### config.mk
export PLATFORM = asap7
export DESIGN_NAME = icache_dm
export DESIGN_NICKNAME = d
export VERILOG_FILES = /design/src/rtl/icache_dm.sv
export SDC_FILE = /design/constraint.sdc
export NUM_CORES = 2
export LEC_CHECK = 0
export BUFFER_PORTS_ARGS = -buffer_cell BUFx2_ASAP7_75t_R
export CORE_MARGIN = 1
export CORE_UTILIZATION = 25
export CORNER = TC
export DETAILED_ROUTE_END_ITERATION = 8
export RECOVER_POWER = 100
export SKIP_CTS_REPAIR_TIMING = 1
export SLEW_MARGIN = 20
export SYNTH_ARGS = -nofsm -noshare
export SYNTH_HDL_FRONTEND = slang
export SYNTH_SLANG_ARGS = --single-unit
### constraint.sdc
# times in ps, capacitances in fF
create_clock -name clk -period 1180 [get_ports clk]
set_input_delay 236 -clock clk [delete_from_list [all_inputs] [get_ports clk]]
set_output_delay 236 -clock clk [all_outputs]
set_load 5 [all_outputs]
### src/rtl/icache_dm.sv
// Direct-mapped read-only instruction cache for the fetch stage.
// Hits return combinationally; misses stall and refill one line word by word over req/ready.
module icache_dm #(
    parameter int NUM_LINES      = 16,
    parameter int WORDS_PER_LINE = 4
) (
    input  logic        clk,
    input  logic        reset,
    input  logic [31:0] pc,
    output logic [31:0] instr,
    output logic        stall,
    input  logic        flush,
    output logic        mem_req,
    output logic [31:0] mem_addr,
    input  logic [31:0] mem_rdata,
    input  logic        mem_ready,
    output logic [31:0] hit_count,
    output logic [31:0] miss_count,
    output logic        state_dbg
);
    localparam int OB = $clog2(WORDS_PER_LINE);
    localparam int IB = $clog2(NUM_LINES);
    localparam int LW = 30 - OB;
    localparam int TW = 30 - OB - IB;

    typedef enum logic {
        LOOKUP = 1'b0,
        REFILL = 1'b1
    } state_t;

    // Handshake: a refill word transfers on any cycle where mem_req and mem_ready are both high;
    // mem_addr holds steady until then, and mem_ready without mem_req is ignored.
    state_t                state_q, state_d;
    logic [NUM_LINES-1:0]  valid_q, valid_d;
    logic [OB-1:0]         cnt_q, cnt_d;
    logic [LW-1:0]         line_q, line_d;
    logic                  flush_pend_q, flush_pend_d;
    logic [31:0]           hit_q, hit_d, miss_q, miss_d;

    logic [TW-1:0]         tag_mem  [NUM_LINES];
    logic [31:0]           data_mem [NUM_LINES*WORDS_PER_LINE];

    logic [OB-1:0]         offset;
    logic [IB-1:0]         index;
    logic [TW-1:0]         tag;
    logic [IB-1:0]         refill_idx;
    logic [TW-1:0]         refill_tag;
    logic                  last_word;
    logic                  fill_we;
    logic                  hit;
    logic                  unused_pc_bits;

    assign offset         = pc[2+OB-1:2];
    assign index          = pc[2+OB+IB-1:2+OB];
    assign tag            = pc[31:2+OB+IB];
    assign unused_pc_bits = ^pc[1:0];

    assign refill_idx = line_q[IB-1:0];
    assign refill_tag = line_q[LW-1:IB];
    assign last_word  = (cnt_q == OB'(WORDS_PER_LINE - 1));
    assign fill_we    = (state_q == REFILL) && mem_ready;
    assign hit        = valid_q[index] && (tag_mem[index] == tag);

    assign hit_count  = hit_q;
    assign miss_count = miss_q;
    assign state_dbg  = state_q;

    always_comb begin
        state_d      = state_q;
        valid_d      = valid_q;
        cnt_d        = cnt_q;
        line_d       = line_q;
        flush_pend_d = flush_pend_q;
        hit_d        = hit_q;
        miss_d       = miss_q;
        stall        = 1'b1;
        instr        = '0;
        mem_req      = 1'b0;
        mem_addr     = {line_q, cnt_q, 2'b00};

        case (state_q)
            LOOKUP: begin
                if (hit) begin
                    stall = 1'b0;
                    instr = data_mem[{index, offset}];
                    hit_d = hit_q + 32'd1;
                end else begin
                    miss_d  = miss_q + 32'd1;
                    line_d  = pc[31:2+OB];
                    cnt_d   = '0;
                    state_d = REFILL;
                end
                // The lookup above already used the pre-flush valid bits.
                if (flush) begin
                    valid_d = '0;
                end
            end
            REFILL: begin
                mem_req = 1'b1;
                if (mem_ready) begin
                    cnt_d = cnt_q + OB'(1);
                    if (last_word) begin
                        if (!flush_pend_q) begin
                            valid_d[refill_idx] = 1'b1;
                        end
                        flush_pend_d = 1'b0;
                        state_d      = LOOKUP;
                    end
                end
                // A flush landing on the final word still leaves the line invalid.
                if (flush) begin
                    valid_d      = '0;
                    flush_pend_d = !(mem_ready && last_word);
                end
            end
            default: state_d = LOOKUP;
        endcase

        if (reset) begin
            stall   = 1'b1;
            instr   = '0;
            mem_req = 1'b0;
        end
    end

    always_ff @(posedge clk or posedge reset) begin
        if (reset) begin
            state_q      <= LOOKUP;
            valid_q      <= '0;
            cnt_q        <= '0;
            line_q       <= '0;
            flush_pend_q <= 1'b0;
            hit_q        <= '0;
            miss_q       <= '0;
        end else begin
            state_q      <= state_d;
            valid_q      <= valid_d;
            cnt_q        <= cnt_d;
            line_q       <= line_d;
            flush_pend_q <= flush_pend_d;
            hit_q        <= hit_d;
            miss_q       <= miss_d;
        end
    end

    // Tag and data arrays need no reset: the valid bits gate every use.
    always_ff @(posedge clk) begin
        if (fill_we) begin
            data_mem[{refill_idx, cnt_q}] <= mem_rdata;
            if (last_word) begin
                tag_mem[refill_idx] <= refill_tag;
            end
        end
    end
endmodule

Word-level counts from Yosys, hierarchy flattened
Memory sizes are Yosys's and may differ from the RTL's.
Cells that the tools add are included.
{"block": "word_totals", "ff_bits": 112, "ram_bits": 2432, "inputBits": 68, "output_inout_bits": 131, "wordCells": 70, "n_memories": 2}
{"block": "op_classes", "n_addsub": 3, "order_cmp": 3, "eq_ne": 8, "muxes": 32, "bitwise": 3, "n_reduce_logical": 12}
{"memory": "data_mem", "words": 64, "word_bits": 32, "rd": 1, "rd_clocked_by_memory_dff": 0, "write_ports": 1, "line": "41", "source": "logic [31:0] data_mem [NUM_LINES*WORDS_PER_LINE];"}
{"memory": "tag_mem", "words": 16, "word_bits": 24, "rd": 1, "rd_clocked_by_memory_dff": 0, "write_ports": 1, "line": "40", "source": "logic [TW-1:0] tag_mem [NUM_LINES];"}
{"operator": "32-bit 2-to-1 mux", "n": 3}
{"operator": "16-bit 2-to-1 mux", "n": 5}
{"operator": "32-bit by 1-bit adder with 32-bit output, second input constant", "n": 2}
{"operator": "16-bit one-hot mux with 2 select lines", "n": 1}
{"operator": "24-bit == test", "n": 1}
{"operator": "1-bit 2-to-1 mux", "n": 17}
{"operator": "16-bit bitwise OR", "n": 1}
{"operator": "4-bit by 5-bit < comparator with 1-bit output, second input constant", "n": 2}
{"operator": "2-bit != test, second input constant", "n": 3}
{"operator": "3-bit != test, second input constant", "n": 2}
{"operator": "2-bit AND reduction", "n": 3}
{"operator": "1-bit binary-select mux with 4-bit select", "n": 1}
{"operator": "1-bit demux with 4-bit select", "n": 1}
{"operator": "4-bit by 1-bit >= comparator with 1-bit output, second input constant", "n": 1}
{"operator": "1-bit logical AND", "n": 4}
{"operator": "2-bit 2-to-1 mux", "n": 2}
{"operator": "2-bit one-hot mux with 2 select lines", "n": 1}
{"operator": "4-bit AND reduction", "n": 1}
{"operator": "2-bit nonzero test", "n": 2}
{"operator": "3-bit by 2-bit != test with 1-bit output, second input constant", "n": 1}
{"operator": "3-bit AND reduction", "n": 1}
{"operator": "2-bit by 1-bit adder with 2-bit output, second input constant", "n": 1}
{"operator": "2-bit == test, second input constant", "n": 1}
{"operator": "1-bit inverter", "n": 2}
{"operator": "2 further kinds", "n": 2}

Depth between registers and ports, before layout
{"block": "depth", "word_depth": 10, "depth_mapped": 16, "ltp_nobuf": 10}

Worst setup path after synthesis
OpenSTA, ideal clock, no wires.
{"block": "synth_path", "path_kind": "input to output", "startpoint": "input port reset", "endpoint": "output port instr[11]", "arrival_ps": 743.8, "t_required_ps": 944.0, "path_slack_ps": 200.2, "stages": 4, "path_buffers": 1, "path_cell_list": "INVx1 > AND3x1 > BUFx2 > AND3x1"}
{"block": "synth_between", "elab_chain_len": 1}
{"element": "start, declared", "line": "8", "source": "input logic reset,"}
{"element": "32-bit 2-to-1 mux", "line": "119", "source": "if (reset) begin"}
{"element": "end, declared", "line": "10", "source": "output logic [31:0] instr,"}
Every way passes these cells.

Worst setup path after layout
{"block": "layout_path", "startpoint": "input port pc[5]", "endpoint": "output port instr[26]"}
{"block": "layout_between", "elab_chain_len": 6, "elab_cells_between_ends": 9, "classes_between": "eq/ne: 1; mux: 5; reduce/logical: 1; memory: 2"}
{"element": "start, declared", "line": "9", "source": "input logic [31:0] pc,"}
{"element": "memory 16 x 24 bit / 1-bit binary-select mux with 4-bit select (equally long branches)"}
{"element": "24-bit == test / 1-bit 2-to-1 mux (equally long branches)", "line": "62", "source": "assign hit = valid_q[index] && (tag_mem[index] == tag);"}
{"element": "1-bit logical AND", "line": "62"}
{"element": "32-bit 2-to-1 mux *", "line": "83", "source": "if (hit) begin"}
{"element": "32-bit 2-to-1 mux *", "line": "81", "source": "case (state_q)"}
{"element": "32-bit 2-to-1 mux *", "line": "119"}
Every way passes the cells marked *; elsewhere a longest branch is shown, timed or not. The select of a mux whose other input is x is not followed.

==> flow_metrics.tcl <==
set metrics [dict create \
    ys_seq_area_frac 0.438 \
    synth-adder-area-share 0 \
    dr.max_layer_used "M5" \
    yosysUniqueCellTypes 37 \
    skew_ps 18.2 \
    core_area_sq_um 6840 \
    postSynthCellCount 13580 \
    wl_per_cell_um 3.17 \
    slew_headroom -0.869 \
    end_kind "output pin" \
    synth-simple-area-share 0.219 \
    die_h_um 84.9 \
    violations "capacitance limit, slew limit" \
    cts_max_level 4 \
    nets 13041 \
    avgSynthCellArea_sq_um 0.126 \
    ys_top_cells_by_area "DFFHQNx1, AO21x1, NOR2x1" \
    initial_utilization 0.251 \
    cts_tree "done" \
    cts_sinks 2544 \
    hold_violations 0 \
    critPathMaxFanout 29 \
    status "complete, but fails checks" \
    worstMarginPinSlew_ps 598 \
    r2r_cells 7 \
    critical_path_class "in2out" \
    synth_ff_type "DFFHQNx1" \
    drtIter0Drc 2762 \
    via_count 118414 \
    dr.pass1.iters 7 \
    clk_latency_ps 132 \
    netlist_top_cells_count "AO21x1, DFFHQNx1, NOR2x1" \
    dr_wl_m3_um 20000 \
    yosysWarningCount 1 \
    die-area_sq_um 7210 \
    dr_wl_m4_um 5160 \
    grt_pass1_wl_um 63700 \
    overflow 0 \
    clk_pin_slew_ps 16 \
    routed_via_density 8.37 \
    pre_cts_slack_ps 83.8 \
    max_freq_ghz 0.862 \
    async_flop_share 0.0440 \
    rsz0062_at_grt "no" \
    final_cells 14144 \
    io_pins 199 \
    grt_max_degree 159 \
    grt_usage 0.0714 \
    irDropWorstVdd_uv 1940 \
    drc 0 \
    cp.required_ps 944 \
    ant_nets 0 \
    synth_comb_area_leader "compound AO/OA/AOI/OAI gates" \
    portBuffers 194 \
    grt_pass1_vias 100791 \
    critPathArrivalTime_ps 925 \
    gp_congestion 0.564 \
    dp_cells 13884 \
    synth_compound_gate_area_share 0.272 \
    hold_path.class "reg2reg" \
    numCtsBuffers 136 \
    p_leak_nw 1570 \
    cts_root_buffer "BUFx16f" \
    synth_area_leader_cell "DFFHQNx1" \
    finalSetupViolCount 0 \
    wl_m2_um 19100 \
    min_period_over_period 0.983 \
    syn_area_sq_um 1720 \
    min_path_cells 1 \
    post-synth-top-count-cell "AO21x1" \
    final.setup.worst_slack_ps 19.5 \
    p_per_area_nw_per_um2 6000 \
    synth_top_area_frac 0.413 \
    num_rows 306 \
    drt_wl_total_um 44900 \
    drive_gt1_frac 0.218 \
    drv_slew 1063 \
    min_period_ps 1161 \
    fp.dieW_um 84.9 \
    placed_cell_area_sq_um 1700 \
    design_area_sq_um 1770 \
    max-cap-violations 2 \
    fill_cells 28902 \
    synthXorXnorAreaFrac 0.00608 \
    place_hpwl_um 25600 \
    fin_tns_setup_ps 0 \
    critPathLaunchType "primary input" \
    cts_buffer_depth 4 \
    ys_ff_latch 2544 \
    antennaDiodeCount 0 \
    syn2layout_area_growth_pct 3.26 \
]
==> logic make-up (layout without fill, tap and decap cells) <==
kind of cell	after synthesis	count (layout)
compound gates	5058	5058
simple gates	4250	4250
xor+xnor	65	65
flops	2544	2544
other cells	2	114
buf+inv	1661	1039
==> per-layer routing <==
layer | track usage | up-vias
M3 | 0.136 | 6598
M2 | 0.186 | 67451
M1 | - | 43984
M4 | 0.0187 | 381
M5 | 0.00706 | 0
M7 | 0 | -
M6 | 0 | 0
==> worst max-delay path, cell delays in order <==
cell and delay (ps):
BUFx6f 19, INVx4 43, AND2x2 75, OA211x2 65, OR4x1 46, AO32x1 43, AOI211x1 18, AND4x1 32
AND5x1 56, AND3x1 74, BUFx2 70, AND3x1 51, BUFx2 34
==> where the power goes <==
group	switching, W	internal, W	total [W]
Clock	0.000922	0.00132	0.00224
Combinational	0.00133	0.00193	0.00327
Sequential	0.000664	0.00446	0.00512
Total	0.00292	0.00772	0.0106
==> path summary, 6_finish.rpt <==
path	from	end	slack, ps
worst min register to register	tag_mem[0][7]$_DFFE_PP_	tag_mem[0][7]$_DFFE_PP_	55
worst max register to register	cnt_q[0]$_DFFE_PP0P_	data_mem[59][8]$_DFFE_PP_	304
min in group asynchronous	reset	line_q[5]$_DFFE_PP0P_	277
worst max-delay path	pc[5]	instr[26]	19
max in group asynchronous	reset	valid_q[3]$_DFFE_PP0P_	793
worst min-delay path	tag_mem[0][7]$_DFFE_PP_	tag_mem[0][7]$_DFFE_PP_	55
==> sequential cells by signal, indices dropped and copies added (netlist names) <==
signal        count
data_mem       2048
cnt_q             2
tag_mem         384
line_q           28
state_dbg         1
flush_pend_q      1
hit_count        32
miss_count       32
valid_q          16
==> metrics by stage <==
step / power [W] / hold slack (ps) / utilization
finish: 0.0106 / 54.5 / 0.259
global route: 0.0109 / 55.8 / 0.259
CTS: 0.0106 / 54.9 / 0.259
detailed placement: 0.00845 / 54.3 / 0.249
global placement: 0.00844 / 54.1 / 0.249
floorplan: 0.00814 / 52.3 / -
==> layout make-up <==
cell class,count,area [sq um],share of cell area
Tap cell,1074,31.3,0.0177
Clock inverter,16,2.60,0.00146
Tie cell,114,4.99,0.00281
Sequential cell,2544,752,0.424
Timing Repair Buffer,482,44.3,0.0250
Multi-Input combinational cell,9373,854,0.482
Inverter,322,14.3,0.00807
Clock buffer,219,70.2,0.0396
==> layout by cell type (no fill, tap or decap), types with 23 or more instances in the layout <==
master | Yosys | layout
AND2x2 | 1059 | 1059
AND3x1 | 147 | 147
AND4x1 | 28 | 28
AO21x1 | 4017 | 4017
AOI21x1 | 36 | 36
BUFx10 | 0 | 34
BUFx16f | 0 | 23
BUFx2 | 1339 | 349
BUFx24 | 0 | 130
BUFx3 | 0 | 98
BUFx6f | 0 | 37
DFFASRHQNx1 | 112 | 112
DFFHQNx1 | 2432 | 2432
INVx1 | 322 | 317
NAND2x1 | 521 | 521
NOR2x1 | 2102 | 2102
OA211x2 | 389 | 389
OA21x2 | 487 | 487
OAI21x1 | 55 | 55
OR2x2 | 115 | 115
OR3x1 | 181 | 181
OR4x1 | 44 | 44
TIEHIx1 | 1 | 112
XNOR2x2 | 64 | 64
Note: power is estimated with default switching activity, not from simulation.
